**src/rtl/oram_host_ctrl_pkg.sv**
```systemverilog
// rtl/oram_host_ctrl_pkg.sv - ORAM geometry, host controller state and request types
package oramPkg;

  localparam int BYTE_WIDTH      = 8;
  localparam int BYTES_PER_BLOCK = 1;
  localparam int TREE_DEPTH      = 4;
  localparam int ORAM_DATA_W     = BYTE_WIDTH * BYTES_PER_BLOCK;

  typedef enum logic [1:0] {
    IDLE = 2'd0,
    CLR  = 2'd1,
    RUN  = 2'd2,
    RESP = 2'd3
  } host_state_t;

  typedef struct packed {
    logic                   write;
    logic [TREE_DEPTH-1:0]  block;
    logic [ORAM_DATA_W-1:0] wdata;
  } oram_req_t;

endpackage

```
**src/rtl/oram_host_ctrl_if.sv**
```systemverilog
// rtl/oram_host_ctrl_if.sv - host request/response channel of the ORAM host controller
interface oram_host_ctrl_if;
  import oramPkg::*;

  logic                   req_valid;
  logic                   req_ready;
  logic                   req_write;
  logic [TREE_DEPTH-1:0]  req_block;
  logic [ORAM_DATA_W-1:0] req_wdata;

  logic                   rsp_valid;
  logic                   rsp_ready;
  logic                   rsp_write;
  logic [TREE_DEPTH-1:0]  rsp_block;
  logic [ORAM_DATA_W-1:0] rsp_rdata;
  logic                   rsp_timeout;

  // Host side: issues requests, consumes responses
  modport master (
    output req_valid, req_write, req_block, req_wdata, rsp_ready,
    input  req_ready, rsp_valid, rsp_write, rsp_block, rsp_rdata, rsp_timeout
  );

  // Controller side: accepts requests, produces responses
  modport slave (
    input  req_valid, req_write, req_block, req_wdata, rsp_ready,
    output req_ready, rsp_valid, rsp_write, rsp_block, rsp_rdata, rsp_timeout
  );

endinterface

```
**src/rtl/oram_host_ctrl_fifo.sv**
```systemverilog
// rtl/oram_host_ctrl_fifo.sv - request queue of oram_req_t entries
module oram_req_fifo
  import oramPkg::*;
#(
  parameter int DEPTH = 4
) (
  input  logic                     clk,
  input  logic                     rst_n,
  input  logic                     i_push,
  input  oram_req_t                i_data,
  input  logic                     i_pop,
  output oram_req_t                o_data,
  output logic                     o_full,
  output logic                     o_empty,
  output logic [$clog2(DEPTH):0]   o_count
);

  localparam int AW = $clog2(DEPTH);

  oram_req_t         r_mem [DEPTH];
  logic [AW-1:0]     r_wr_ptr;
  logic [AW-1:0]     r_rd_ptr;
  logic [AW:0]       r_count;
  logic              w_push_ok;
  logic              w_pop_ok;

  assign o_full    = (r_count == (AW+1)'(DEPTH));
  assign o_empty   = (r_count == '0);
  assign o_count   = r_count;
  assign o_data    = r_mem[r_rd_ptr];
  assign w_push_ok = i_push && !o_full;
  assign w_pop_ok  = i_pop && !o_empty;

  // Storage array; contents need no reset since count gates visibility
  always_ff @(posedge clk) begin
    if (w_push_ok) begin
      r_mem[r_wr_ptr] <= i_data;
    end
  end

  // Pointers and occupancy; pointers wrap naturally at a power-of-two depth
  always_ff @(posedge clk or negedge rst_n) begin
    if (!rst_n) begin
      r_wr_ptr <= '0;
      r_rd_ptr <= '0;
      r_count  <= '0;
    end else begin
      if (w_push_ok) r_wr_ptr <= r_wr_ptr + 1'b1;
      if (w_pop_ok)  r_rd_ptr <= r_rd_ptr + 1'b1;
      case ({w_push_ok, w_pop_ok})
        2'b10:   r_count <= r_count + 1'b1;
        2'b01:   r_count <= r_count - 1'b1;
        default: r_count <= r_count;
      endcase
    end
  end

endmodule

```
**src/rtl/oram_host_ctrl.sv**
```systemverilog
// rtl/oram_host_ctrl.sv - ORAM initiator: queues host requests, sequences clear/run/response
module oram_host_ctrl
  import oramPkg::*;
#(
  parameter int FIFO_DEPTH     = 4,
  parameter int CLR_CYCLES     = 1,
  parameter int TIMEOUT_CYCLES = 1024
) (
  input  logic                   clk,
  input  logic                   rst_n,
  oram_host_ctrl_if.slave        host,
  output logic                   o_oram_rst,
  output logic [TREE_DEPTH-1:0]  o_oram_block_num,
  output logic [ORAM_DATA_W-1:0] o_oram_write_val,
  output logic                   o_oram_rw_indicator,
  output logic                   o_oram_input_ready,
  input  logic [ORAM_DATA_W-1:0] i_oram_read_val,
  input  logic                   i_oram_output_ready,
  output logic                   o_busy
);

  localparam int AW     = $clog2(FIFO_DEPTH);
  localparam int CW     = (CLR_CYCLES > 1) ? $clog2(CLR_CYCLES) : 1;
  localparam int TW     = (TIMEOUT_CYCLES > 1) ? $clog2(TIMEOUT_CYCLES) : 1;
  localparam bit TO_EN  = (TIMEOUT_CYCLES != 0);

  host_state_t            r_state;
  host_state_t            w_next;
  oram_req_t              r_op;
  oram_req_t              w_fifo_data;
  logic                   w_full;
  logic                   w_empty;
  logic [AW:0]            w_count;
  logic                   w_push;
  logic                   w_pop;
  logic [CW-1:0]          r_clr_cnt;
  logic [TW-1:0]          r_to_cnt;
  logic [ORAM_DATA_W-1:0] r_rsp_rdata;
  logic                   r_rsp_timeout;
  logic                   r_rst_hold;
  logic                   w_clr_done;
  logic                   w_done;
  logic                   w_expire;
  logic                   w_rsp_hs;
  logic                   w_drive;

  assign host.req_ready = rst_n && !w_full;
  assign w_push         = host.req_valid && host.req_ready;

  assign w_clr_done = (r_clr_cnt == CW'(CLR_CYCLES - 1));
  assign w_done     = i_oram_output_ready;
  assign w_expire   = TO_EN && (r_to_cnt == TW'(TIMEOUT_CYCLES - 1));
  assign w_rsp_hs   = host.rsp_ready;

  oram_req_fifo #(
    .DEPTH (FIFO_DEPTH)
  ) u_fifo (
    .clk     (clk),
    .rst_n   (rst_n),
    .i_push  (w_push),
    .i_data  ({host.req_write, host.req_block, host.req_wdata}),
    .i_pop   (w_pop),
    .o_data  (w_fifo_data),
    .o_full  (w_full),
    .o_empty (w_empty),
    .o_count (w_count)
  );

  // Next-state and pop decision; a pop always coincides with entry into CLR
  always_comb begin
    w_next = r_state;
    w_pop  = 1'b0;
    case (r_state)
      IDLE: begin
        if (!w_empty) begin
          w_pop  = 1'b1;
          w_next = CLR;
        end
      end
      CLR: begin
        if (w_clr_done) w_next = RUN;
      end
      RUN: begin
        if (w_done || w_expire) w_next = RESP;
      end
      RESP: begin
        if (w_rsp_hs) begin
          if (!w_empty) begin
            w_pop  = 1'b1;
            w_next = CLR;
          end else begin
            w_next = IDLE;
          end
        end
      end
      default: w_next = IDLE;
    endcase
  end

  // State register
  always_ff @(posedge clk or negedge rst_n) begin
    if (!rst_n) r_state <= IDLE;
    else        r_state <= w_next;
  end

  // Operand latch, phase counters and response capture (completion beats timeout)
  always_ff @(posedge clk or negedge rst_n) begin
    if (!rst_n) begin
      r_op          <= '0;
      r_clr_cnt     <= '0;
      r_to_cnt      <= '0;
      r_rsp_rdata   <= '0;
      r_rsp_timeout <= 1'b0;
      r_rst_hold    <= 1'b1;
    end else begin
      r_rst_hold <= 1'b0;
      if (w_pop) r_op <= w_fifo_data;
      r_clr_cnt <= (r_state == CLR) ? r_clr_cnt + 1'b1 : '0;
      r_to_cnt  <= (r_state == RUN) ? r_to_cnt + 1'b1 : '0;
      if (r_state == RUN) begin
        if (w_done) begin
          r_rsp_rdata   <= r_op.write ? '0 : i_oram_read_val;
          r_rsp_timeout <= 1'b0;
        end else if (w_expire) begin
          r_rsp_rdata   <= '0;
          r_rsp_timeout <= 1'b1;
        end
      end
    end
  end

  // ORAM drive: operands presented from CLR onward, quiet in IDLE
  assign w_drive             = (r_state != IDLE);
  assign o_oram_rst          = r_rst_hold || (r_state == CLR);
  assign o_oram_input_ready  = (r_state == RUN);
  assign o_oram_block_num    = w_drive ? r_op.block : '0;
  assign o_oram_write_val    = w_drive ? r_op.wdata : '0;
  assign o_oram_rw_indicator = w_drive ? r_op.write : 1'b0;

  assign host.rsp_valid   = (r_state == RESP);
  assign host.rsp_write   = r_op.write;
  assign host.rsp_block   = r_op.block;
  assign host.rsp_rdata   = r_rsp_rdata;
  assign host.rsp_timeout = r_rsp_timeout;

  assign o_busy = (r_state != IDLE) || (w_count != '0);

endmodule

```
**src/flat_wrapper.sv**
```systemverilog
// flat-port wrapper written by rule: the top's interface ports become plain ports
module oram_host_ctrl_flat import oramPkg::*;
#(
  parameter int FIFO_DEPTH     = 4,
  parameter int CLR_CYCLES     = 1,
  parameter int TIMEOUT_CYCLES = 1024
)
  (clk, rst_n, o_oram_rst, o_oram_block_num, o_oram_write_val, o_oram_rw_indicator, o_oram_input_ready, i_oram_read_val, i_oram_output_ready, o_busy, host_req_valid, host_req_write, host_req_block, host_req_wdata, host_rsp_ready, host_req_ready, host_rsp_valid, host_rsp_write, host_rsp_block, host_rsp_rdata, host_rsp_timeout);
  oram_host_ctrl_if host_i ();
  input  logic clk;
  input  logic rst_n;
  output logic o_oram_rst;
  output logic [TREE_DEPTH-1:0] o_oram_block_num;
  output logic [ORAM_DATA_W-1:0] o_oram_write_val;
  output logic o_oram_rw_indicator;
  output logic o_oram_input_ready;
  input  logic [ORAM_DATA_W-1:0] i_oram_read_val;
  input  logic i_oram_output_ready;
  output logic o_busy;
  input wire logic [$bits(host_i.req_valid)-1:0] host_req_valid;
  input wire logic [$bits(host_i.req_write)-1:0] host_req_write;
  input wire logic [$bits(host_i.req_block)-1:0] host_req_block;
  input wire logic [$bits(host_i.req_wdata)-1:0] host_req_wdata;
  input wire logic [$bits(host_i.rsp_ready)-1:0] host_rsp_ready;
  output wire logic [$bits(host_i.req_ready)-1:0] host_req_ready;
  output wire logic [$bits(host_i.rsp_valid)-1:0] host_rsp_valid;
  output wire logic [$bits(host_i.rsp_write)-1:0] host_rsp_write;
  output wire logic [$bits(host_i.rsp_block)-1:0] host_rsp_block;
  output wire logic [$bits(host_i.rsp_rdata)-1:0] host_rsp_rdata;
  output wire logic [$bits(host_i.rsp_timeout)-1:0] host_rsp_timeout;
  assign host_i.req_valid = host_req_valid;
  assign host_i.req_write = host_req_write;
  assign host_i.req_block = host_req_block;
  assign host_i.req_wdata = host_req_wdata;
  assign host_i.rsp_ready = host_rsp_ready;
  assign host_req_ready = host_i.req_ready;
  assign host_rsp_valid = host_i.rsp_valid;
  assign host_rsp_write = host_i.rsp_write;
  assign host_rsp_block = host_i.rsp_block;
  assign host_rsp_rdata = host_i.rsp_rdata;
  assign host_rsp_timeout = host_i.rsp_timeout;
  oram_host_ctrl #(.FIFO_DEPTH(FIFO_DEPTH), .CLR_CYCLES(CLR_CYCLES), .TIMEOUT_CYCLES(TIMEOUT_CYCLES)) u_core (.clk(clk), .rst_n(rst_n), .host(host_i), .o_oram_rst(o_oram_rst), .o_oram_block_num(o_oram_block_num), .o_oram_write_val(o_oram_write_val), .o_oram_rw_indicator(o_oram_rw_indicator), .o_oram_input_ready(o_oram_input_ready), .i_oram_read_val(i_oram_read_val), .i_oram_output_ready(i_oram_output_ready), .o_busy(o_busy));
endmodule
```
**config.mk**
```make
export PLATFORM = ihp-sg13g2
export DESIGN_NAME = oram_host_ctrl_flat
export DESIGN_NICKNAME = d
export VERILOG_FILES = /design/src/rtl/oram_host_ctrl_pkg.sv /design/src/rtl/oram_host_ctrl_if.sv /design/src/rtl/oram_host_ctrl_fifo.sv /design/src/rtl/oram_host_ctrl.sv /design/src/flat_wrapper.sv
export SDC_FILE = /design/constraint.sdc
export NUM_CORES = 1
export LEC_CHECK = 0
export BUFFER_PORTS_ARGS = -buffer_cell sg13g2_buf_1
export CAP_MARGIN = 20
export CORE_MARGIN = 24
export CORE_UTILIZATION = 61
export DETAILED_ROUTE_END_ITERATION = 16
export PLACE_DENSITY = 0.87
export REMOVE_ABC_BUFFERS = 1
export SLEW_MARGIN = 0
export SYNTH_ARGS = -nofsm -noshare
export SYNTH_HDL_FRONTEND = slang
export SYNTH_SLANG_ARGS = --single-unit
```
**constraint.sdc**
```tcl
create_clock -name clk -period 2.2 [get_ports clk]
set_input_delay 0.22 -clock clk [delete_from_list [all_inputs] [get_ports clk]]
set_output_delay 0.22 -clock clk [all_outputs]
set_load 0.05 [all_outputs]
```
==> results.cfg, run 1 <==
[grt]
grt.overflow.total = 0
antenna_found_initial = 0
grt_max_degree = 17
grt_pass1_vias = 2854
grt_use_total = 0.0665
grt_pass1_wl_um = 19300

[clock_tree]
ctsLongestPathBuffers = 2
cts.sinks = 95
clk_pin_slew_ps = 30
cts_resized = 0
clk_latency_ps = 330
cts_hold_buf = 0
cts_buffers = 17
postCtsSetupRepairBufs = 0
htreeDepth = 4
cts-root-buf = buf_4
cts_tree = built

[status]
status = finished, violations left
violations = fanout limit

[layout]
diodes = 0
fin_nets = 459
drive_above_1_share = 0.0532
fin_cells = 432
area.growth.synth_to_final_pct = 15.4
post-route-util = 0.745

[drt]
drc = 0
dr_total_vias = 2555
dr.pass1.iters = 4
dr.first_iter.drc_count = 93
ant_nets = 0
routed_wl_um = 12000
wl_per_cell_um = 27.8
vias_per_cell = 5.91

[sta]
setup_tns_ps = 0
finClkSkew_ps = 5.68
setup_viol = 0
tightest_slew_ps = 456
finalCritPeriodShare = 0.759
period_needed_ps = 1670
maxSlewHeadroom = 0.818
maxSlewViolCount = 0
hold_violations = 0
drv_fanout = 1
fmax_mhz = 599
rsz0062_at_grt = no

[synth]
synth_area_leader_cell = dfrbpq_1
synthTopCellsByCount = 95 x dfrbpq_1, 65 x mux2_1, 24 x and2_1, 15 x nor2_1, 13 x mux4_1
synthTopCellsByArea = dfrbpq_1 61%, mux2_1 15%, mux4_1 6.5%, and2_1 2.9%, xnor2_1 1.9%
synth_area_per_cell_um2 = 25.0
synth_top_area_share = 0.611
yosys_warnings = 1
syn_area_um2 = 7610
ys_seq_elements = 95
yosysMostFrequentCell = dfrbpq_1
ys_seq_area_frac = 0.611
synth.distinct_cells = 30
synth_flop_cell = dfrbpq_1
synth_cells = 305

[pwr]
power_w = 0.00658
swShare = 0.258
internal-power_w = 0.00488
leakagePower_nw = 248
pwr-share-clk = 0.144
comb_power_share = 0.289
power_density_nw_per_um2 = 749
pwr-share-seq = 0.567
vdd_drop_max_v = 0.00763
switchingPower_w = 0.00170

[setup_path]
arrival_ps = 1450
worstPathRequired_ps = 1980
startpoint_type = flop
worstSetupPathType = flop to output pin
crit_path_max_fanout = 7
end_kind = output pin

[floorplan]
placementRows = 28
initial_core_util = 0.646
io_pins = 58
tap-cell-count = 0
die_w_um = 160
die-area_um2 = 25500
core_um2 = 11800
die_h_um = 160

[placement]
routabilityCongestion = 0.568
dp_cells = 414
dp_hpwl_um = 9450
io_buffers = 57

[min_path]
hold_class = input pin to flop

[run]
max_cap_violations = 0
[routing by layer]
layer | track usage | wire, um | vias to the layer above
Metal3 | 0.110 | 5450 | 28
Metal1 | - | - | 1347
Metal5 | 0 | 0 | -
Metal4 | 0 | 189 | 0
Metal2 | 0.161 | 6370 | 1180
[registers in the layout, indices dropped and copies added, names as in the netlist]
| register | cells |
|---|---|
| u_core.r_rst_hold | 1 |
| u_core.host.rsp_block | 4 |
| u_core.r_state | 2 |
| u_core.host.rsp_timeout | 1 |
| u_core.host.rsp_write | 1 |
| u_core.u_fifo.o_count | 3 |
| u_core.u_fifo.r_rd_ptr | 2 |
| u_core.host.rsp_rdata | 8 |
| u_core.r_op | 8 |
| u_core.u_fifo.r_mem | 52 |
| u_core.u_fifo.r_wr_ptr | 2 |
| u_core.r_clr_cnt | 1 |
| u_core.r_to_cnt | 10 |
[cell type report]
cell class	count	area (um2)
Sequential cell	95	4650
Fill cell	469	3000
Multi-Input combinational cell	181	2740
Timing Repair Buffer	77	562
Clock buffer	17	392
Tie cell	53	385
Inverter	8	43.5
Clock inverter	1	5.44
[critical path, cell delays in order (launching register included)]
cell and delay [ps]:
dfrbpq_1 240, or2_1 170, buf_1 190, buf_1 170
and2_1 130, buf_1 210
[placed cells by master (no fill, tap or decap), drive strengths merged]
cell,netlist,final
dfrbpq,95,95
buf,20,94
mux2,65,65
tiehi,1,53
and2,24,24
nor2,15,15
mux4,13,13
xnor2,10,10
inv,8,9
nand2,9,9
a21o,8,8
xor2,7,7
a21oi,7,7
nand3,4,4
nor3,3,3
or2,2,2
nand2b,2,2
o21ai,2,2
nor2b,2,2
a22oi,2,2
and4,2,2
nand4,1,1
nand3b,1,1
nor4,1,1
a221oi,1,1
[logic make-up after synthesis]
group | synth area share
flops | 0.611
simple gates | 0.0780
other cells | 0.000954
xor+xnor | 0.0324
buf+inv | 0.0277
mux | 0.220
compound gates | 0.0295
[path summary, 6_finish.rpt]
path / startpoint / endpoint / slack (ps) / cells past startpoint
setup / recovery: u_core.r_state[1] / o_oram_write_val[2] / 530 / 5
hold / removal: i_oram_output_ready / u_core.host.rsp_timeout / 80 / 2
setup reg to reg: u_core.r_state[1] / u_core.u_fifo.r_rd_ptr[1] / 770 / 5
hold reg to reg: u_core.host.rsp_timeout / u_core.host.rsp_timeout / 300 / 2
max in group asynchronous: rst_n / u_core.r_op[2] / 1280 / 4
min in group asynchronous: rst_n / u_core.r_state[0] / 170 / 1
[power groups by stage]
| stage | sequential [W] | clock (W) | combinational (W) |
|---|---|---|---|
| 5_1_grt | 0.00380 | 0.00103 | 0.00206 |
| 6_report | 0.00373 | 0.000948 | 0.00190 |
| 4_1_cts | 0.00374 | 0.000965 | 0.00192 |
| 3_3_place_gp | 0.00373 | 0 | 0.00186 |
| 2_1_floorplan | 0.00385 | 0 | 0.00133 |
| 3_5_place_dp | 0.00377 | 0 | 0.00191 |
[metrics by stage]
step / hold WS (ps) / setup slack (ps) / instance area (um2)
after floorplan: 280 / 671 / 7820
after global placement: 288 / 772 / 8380
after detailed placement: 286 / 718 / 8380
after CTS: 58.9 / 497 / 8780
after global routing: 67.2 / 412 / 8780
final: 82.8 / 531 / 8780
No activity file was read; power rests on OpenSTA's default activity.
==> run 2, diff against run 1 <==
--- a/config.mk
+++ b/config.mk
@@ -5,12 +5,13 @@
 export SDC_FILE = /design/constraint.sdc
 export NUM_CORES = 1
 export LEC_CHECK = 0
+export ABC_AREA = 1
 export BUFFER_PORTS_ARGS = -buffer_cell sg13g2_buf_1
 export CAP_MARGIN = 20
 export CORE_MARGIN = 24
-export CORE_UTILIZATION = 61
+export CORE_UTILIZATION = 57
 export DETAILED_ROUTE_END_ITERATION = 16
-export PLACE_DENSITY = 0.87
+export PLACE_DENSITY = 0.81
 export REMOVE_ABC_BUFFERS = 1
 export SLEW_MARGIN = 0
 export SYNTH_ARGS = -nofsm -noshare
==> constraint.sdc (replaced) <==
create_clock -name clk -period 1.7 [get_ports clk]
set_input_delay 0.17 -clock clk [delete_from_list [all_inputs] [get_ports clk]]
set_output_delay 0.17 -clock clk [all_outputs]
set_load 0.05 [all_outputs]
==> run 2 against run 1 <==
The flow still finishes with violations (fanout limit). First-iteration DRC count grew to 2.6 times the previous value. Power is 27% higher. Clock-buffer cell count stayed put. Worst setup slack worse by 320 ps. Register-to-register slack worse by 490 ps. Final area is 5.1% higher. Combinational power is 34% higher. Synthesized cell count is 62% higher. Global-route usage is 0.44 points higher. Wire length is 16% higher. Hold slack worse by 62 ps. Non-clock buffer count is 27 higher. Critical path type unchanged. Largest cell class unchanged. Largest power group unchanged.
==> results.cfg, run 2 <==
[status]
status = finished, violations left
violations = fanout limit

[synth]
ys_seq_area_frac = 0.593
ys_seq_elements = 95
synth_cells = 494
synth_area_leader_cell = dfrbpq_1
synth.distinct_cells = 25
synthTopCellsByCount = 117 x o21ai_1, 95 x dfrbpq_1, 81 x nand2_1, 69 x inv_1, 45 x nor2_1
synth_flop_cell = dfrbpq_1
synthTopCellsByArea = dfrbpq_1 59%, o21ai_1 14%, nand2_1 7.5%, inv_1 4.8%, nor2_1 4.2%
yosysMostFrequentCell = o21ai_1
syn_area_um2 = 7840
synth_top_area_share = 0.593
synth_area_per_cell_um2 = 15.9
yosys_warnings = 1

[run]
max_cap_violations = 0

[layout]
area.growth.synth_to_final_pct = 17.6
fin_cells = 643
post-route-util = 0.695
top_regs = u_core.u_fifo.r_mem x52, u_core.r_to_cnt x10
diodes = 0
mostFrequentLayoutCells = 117 x o21ai_1, 96 x buf_1, 95 x dfrbpq_1
drive_above_1_share = 0.0498
fin_nets = 670
final_common_cell = o21ai_1
largest_register_ffs = 52
top_register = u_core.u_fifo.r_mem

[drt]
dr.first_iter.drc_count = 239
dr.pass1.iters = 4
routed_wl_um = 14000
ant_nets = 0
maxUsedRoutingLayer = Metal4
wl_metal4_um = 295
drc = 0
vias_per_cell = 5.61
dr_total_vias = 3605
route.metal3.wl_um = 6230
wl_per_cell_um = 21.7
drt-metal2-wl_um = 7430

[sta]
tightest_slew_ps = 292
setup_viol = 0
finClkSkew_ps = 2.65
rsz0062_at_grt = no
period_needed_ps = 1490
maxSlewHeadroom = 0.884
fin_ws_ps = 209
fmax_mhz = 671
maxSlewViolCount = 0
drv_fanout = 1
hold_violations = 0
finalCritPeriodShare = 0.877
whs_ps = 21.1
setup_tns_ps = 0

[setup_path]
arrival_ps = 1320
worstSetupPathType = flop to output pin
startpoint_type = flop
crit_path_max_fanout = 8
end_kind = output pin
r2r_start = u_core.u_fifo.o_count[0]
worstPathRequired_ps = 1530
startpoint = u_core.r_state[0]

[placement]
dp_hpwl_um = 10700
routabilityCongestion = 0.522
dp_cells = 621
io_buffers = 57
dp_slack_ps = 307

[floorplan]
die_h_um = 165
io_pins = 58
core_um2 = 13300
placementRows = 30
die-area_um2 = 27300
die_w_um = 165
initial_core_util = 0.591
tap-cell-count = 0

[clock_tree]
cts-root-buf = buf_4
cts_buffers = 17
clk_latency_ps = 330
cts_tree = built
clk_pin_slew_ps = 30
ctsLongestPathBuffers = 2
htreeDepth = 4
cts.sinks = 95

[grt]
grt_pass1_vias = 3651
grt_use_total = 0.0708
grt_max_degree = 17
antenna_found_initial = 0
grt.overflow.total = 0
grt_pass1_wl_um = 22300

[pwr]
leakagePower_nw = 301
vdd_drop_max_v = 0.00787
power_density_nw_per_um2 = 907

[min_path]
hold_class = input pin to flop
worstHoldStart = i_oram_read_val[4]
==> run 2: cell count changes in the layout (fill, tap and decap cells not counted), moves of 6 or more <==
| cell | delta |
|---|---|
| a21o_1 | -8 |
| inv_1 | +61 |
| mux4_1 | -13 |
| a21oi_1 | +11 |
| xor2_1 | -6 |
| nand4_1 | +7 |
| and2_1 | -23 |
| nor3_1 | +6 |
| o21ai_1 | +115 |
| nand2_1 | +72 |
| mux2_1 | -65 |
| nor2_1 | +30 |
| buf_1 | +21 |
==> run 2: final cells by class <==
| class | instances | area, um2 |
|---|---|---|
| flip-flops and latches | 95 | 4650 |
| repair buffers | 104 | 798 |
| multi-input cells | 301 | 2580 |
| tie cells | 53 | 385 |
| fillers | 646 | 4050 |
| inverters | 72 | 412 |
| clock inverters | 1 | 5.44 |
| clock buffers | 17 | 392 |
==> run 2: where the power goes <==
part	internal (W)	switching, W
Sequential	0.00430	0.000304
Clock	0.000711	0.000516
Combinational	0.000748	0.00179
==> run 2: per-layer routing <==
metal	GRT usage	vias to the layer above
Metal2	0.179	1629
Metal3	0.112	67
Metal5	0	-
Metal4	0	0
Metal1	-	1909
==> run 2: worst max-delay path: stages (launching register included) <==
cell and delay [ps]:
dfrbpq_1 220, nor2_1 110, buf_2 170, buf_2 190, nand2_1 100, buf_1 200
==> run 2: worst paths after layout <==
check,endpoint,slack (ps),cells after the start
setup reg to reg,u_core.host.rsp_block[0],280,8
setup / recovery,o_busy,210,5
hold / removal,u_core.host.rsp_rdata[4],20,3
hold reg to reg,u_core.r_clr_cnt,260,1
max in group asynchronous,u_core.host.rsp_rdata[7],920,4
min in group asynchronous,u_core.r_to_cnt[6],120,1
==> run 2: kinds of logic after synthesis <==
family          share of synthesized area
buf+inv                            0.0766
flops                               0.593
other cells                      0.000925
compound gates                      0.160
xor+xnor                           0.0111
simple gates                        0.158
==> run 2: repair_timing <==
item / in CTS / in global routing
hold buffers: 1 / 3
setup endpoints to repair: 0 / 8
hold endpoints to repair: 1 / 3
resized for setup: 0 / 2
setup buffers: 0 / 0
==> run 2: stage by stage <==
step / cell area (um2) / power, W
finish: 9230 / 0.00837
global route: 9230 / 0.00886
CTS: 9180 / 0.00840
detailed placement: 8760 / 0.00715
global placement: 8760 / 0.00703
floorplan: 8030 / 0.00634
==> run 3, diff against run 2 <==
--- a/config.mk
+++ b/config.mk
@@ -9,11 +9,12 @@
 export BUFFER_PORTS_ARGS = -buffer_cell sg13g2_buf_1
 export CAP_MARGIN = 20
 export CORE_MARGIN = 24
-export CORE_UTILIZATION = 57
+export CORE_UTILIZATION = 58
 export DETAILED_ROUTE_END_ITERATION = 16
-export PLACE_DENSITY = 0.81
+export PLACE_DENSITY = 0.82
 export REMOVE_ABC_BUFFERS = 1
 export SLEW_MARGIN = 0
 export SYNTH_ARGS = -nofsm -noshare
 export SYNTH_HDL_FRONTEND = slang
+export SYNTH_HIERARCHICAL = 1
 export SYNTH_SLANG_ARGS = --single-unit
==> run 3 against run 2 <==
The run still ends with fanout limit unresolved. Sequential cell count did not move. Worst setup slack improved by 16 ps. Die area rose by 1.1%. Synthesized area is 3.4% higher. Clock power about the same. Non-clock buffer count grew 2. Synthesized cell count is 4.9% lower. Fmax is 1.1% higher. Sequential power is 3% higher. Via count shrank 3.6%. First-iteration DRC count up 8.8%. Hold slack got worse by 8.0 ps. Highest routed layer unchanged.
==> results.cfg, run 3 <==
[status]
status = finished, violations left
violations = fanout limit

[layout]
largest_register_ffs = 52
top_register = u_core/u_fifo/r_mem
fin_nets = 645
top_regs = u_core/u_fifo/r_mem x52, u_core/r_to_cnt x10
area.growth.synth_to_final_pct = 13.6
multi_input_area_um2 = 2690
drive_above_1_share = 0.0453
fin_cells = 618
regArea_um2 = 4650
diodes = 0
fillers = 633
mostFrequentLayoutCells = 101 x buf_1, 99 x nand2_1, 95 x dfrbpq_1
final_common_cell = buf_1

[synth]
synth_cells = 470
synth_flop_cell = dfrbpq_1
synthTopCellsByArea = dfrbpq_1 57%, nand2_1 8.9%, o21ai_1 6.9%, a21oi_1 3.7%, inv_1 3.3%
ys_seq_elements = 95
synth.distinct_cells = 26
synthTopCellsByCount = 99 x nand2_1, 95 x dfrbpq_1, 62 x o21ai_1, 49 x inv_1, 33 x a21oi_1
yosysMostFrequentCell = nand2_1
syn_area_um2 = 8110
synth_top_area_share = 0.574
ys_seq_area_frac = 0.574
synth_area_per_cell_um2 = 17.3
synth_area_leader_cell = dfrbpq_1
yosys_warnings = 5

[setup_path]
arrival_ps = 1300
worstPathRequired_ps = 1530
worstPathCellList = nor2_1, buf_1, nor2b_1, buf_1
startpoint_type = flop
slowest_stage = buf_1
critPathMaxStageDelay_ps = 250
end_kind = output pin
crit_top_cell = buf_1
crit_path_max_fanout = 6
worstSetupPathType = flop to output pin

[floorplan]
die-area_um2 = 27600
io_pins = 58
die_h_um = 166
placementRows = 30
die_w_um = 166
initial_core_util = 0.606
tap-cell-count = 0
core_um2 = 13400

[drt]
dr_total_vias = 3475
dr.pass1.iters = 4
wl_metal4_um = 335
dr.first_iter.drc_count = 260
drc = 0
route.metal3.wl_um = 6190
vias_per_cell = 5.62
wl_per_cell_um = 22.8
maxUsedRoutingLayer = Metal4
drt-metal2-wl_um = 7560
routed_wl_um = 14100
ant_nets = 0

[run]
max_cap_violations = 0

[sta]
drv_fanout = 1
fmax_mhz = 678
maxSlewViolCount = 0
rsz0062_at_grt = no
tightest_slew_ps = 289
maxSlewHeadroom = 0.885
finalCritPeriodShare = 0.867
finClkSkew_ps = 3.95
setup_viol = 0
hold_violations = 0
setup_tns_ps = 0
period_needed_ps = 1470
whs_ps = 13.1

[clock_tree]
cts-root-buf = buf_4
clk_latency_ps = 340
htreeDepth = 4
cts_buffers = 17
clk_pin_slew_ps = 30
cts_tree = built
ctsLongestPathBuffers = 2
cts_resized = 0
cts.sinks = 95

[placement]
io_buffers = 57
routabilityCongestion = 0.558
dp_cells = 595
dp_hpwl_um = 11200

[grt]
grt_use_total = 0.0712
grt_pass1_vias = 3658
antenna_found_initial = 0
grt_max_degree = 17
grt_pass1_wl_um = 23200
grt.overflow.total = 0

[pwr]
power_w = 0.00860
power_density_nw_per_um2 = 933
leakagePower_nw = 310
vdd_drop_max_v = 0.0116

[min_path]
hold_class = input pin to flop
-- run 3: cell types whose count changed after synthesis, moves of 13 or more --
cell / change
a21oi_1: +16
inv_1: -20
mux2_1: +13
nand2_1: +18
nor2_1: -27
o21ai_1: -55
-- run 3: kinds of logic after synthesis --
family / after synthesis / share of synthesized area
flops: 95 / 0.574
other cells: 2 / 0.00179
simple gates: 167 / 0.166
mux: 13 / 0.0291
xor+xnor: 5 / 0.00895
compound gates: 111 / 0.129
buf+inv: 77 / 0.0920
-- run 3: final cells by class --
type | instances | area share
repair buffers | 106 | 0.0873
tie cells | 53 | 0.0418
clock inverters | 1 | 0.000591
multi-input cells | 296 | 0.292
inverters | 50 | 0.0301
flip-flops and latches | 95 | 0.505
clock buffers | 17 | 0.0425
-- run 3: worst paths after layout --
| kind | start | end | slack (ps) | cells after the start |
|---|---|---|---|---|
| worst max-delay path | u_core/r_state[0] | o_oram_write_val[0] | 230 | 4 |
| worst min-delay path | i_oram_read_val[2] | u_core/host.rsp_rdata[2] | 10 | 3 |
| worst max register to register | u_core/u_fifo/o_count[0] | u_core/u_fifo/r_mem[2][0] | 230 | 11 |
| worst min register to register | u_core/r_clr_cnt | u_core/r_clr_cnt | 260 | 1 |
| max in group asynchronous | rst_n | u_core/host.rsp_rdata[0] | 640 | 6 |
| min in group asynchronous | rst_n | u_core/u_fifo/o_count[2] | 190 | 2 |
-- run 3: worst max-delay path, delay by kind of cell (launching register included) --
family        cells  cell delay (ps)
buf+inv           2              440
flops             1              220
simple gates      2              310
-- run 3: what timing repair did --
action / in CTS / in global routing
setup buffers: 0 / 3
setup endpoints to repair: 0 / 17
endpoints found under the hold margin: 1 / 1
hold buffers: 1 / 1
-- run 3: per-stage QoR --
| step | instance area [um2] | utilization | worst slack [ps] |
|---|---|---|---|
| after floorplan | 8010 | - | -218 |
| after global placement | 8750 | 0.653 | 300 |
| after detailed placement | 8750 | 0.653 | 156 |
| after CTS | 9160 | 0.684 | 136 |
| after global routing | 9210 | 0.688 | 17.5 |
| final | 9210 | 0.688 | 225 |
-- run 3: routing by layer --
layer | vias up | GRT usage
Metal5 | - | 0
Metal4 | 0 | 0
Metal3 | 58 | 0.113
Metal2 | 1559 | 0.180
Metal1 | 1858 | -
-- run 3: report_power, final --
part           internal [W]  switching [W]
logic              0.000893        0.00175
registers           0.00435       0.000376
clock network      0.000711       0.000517
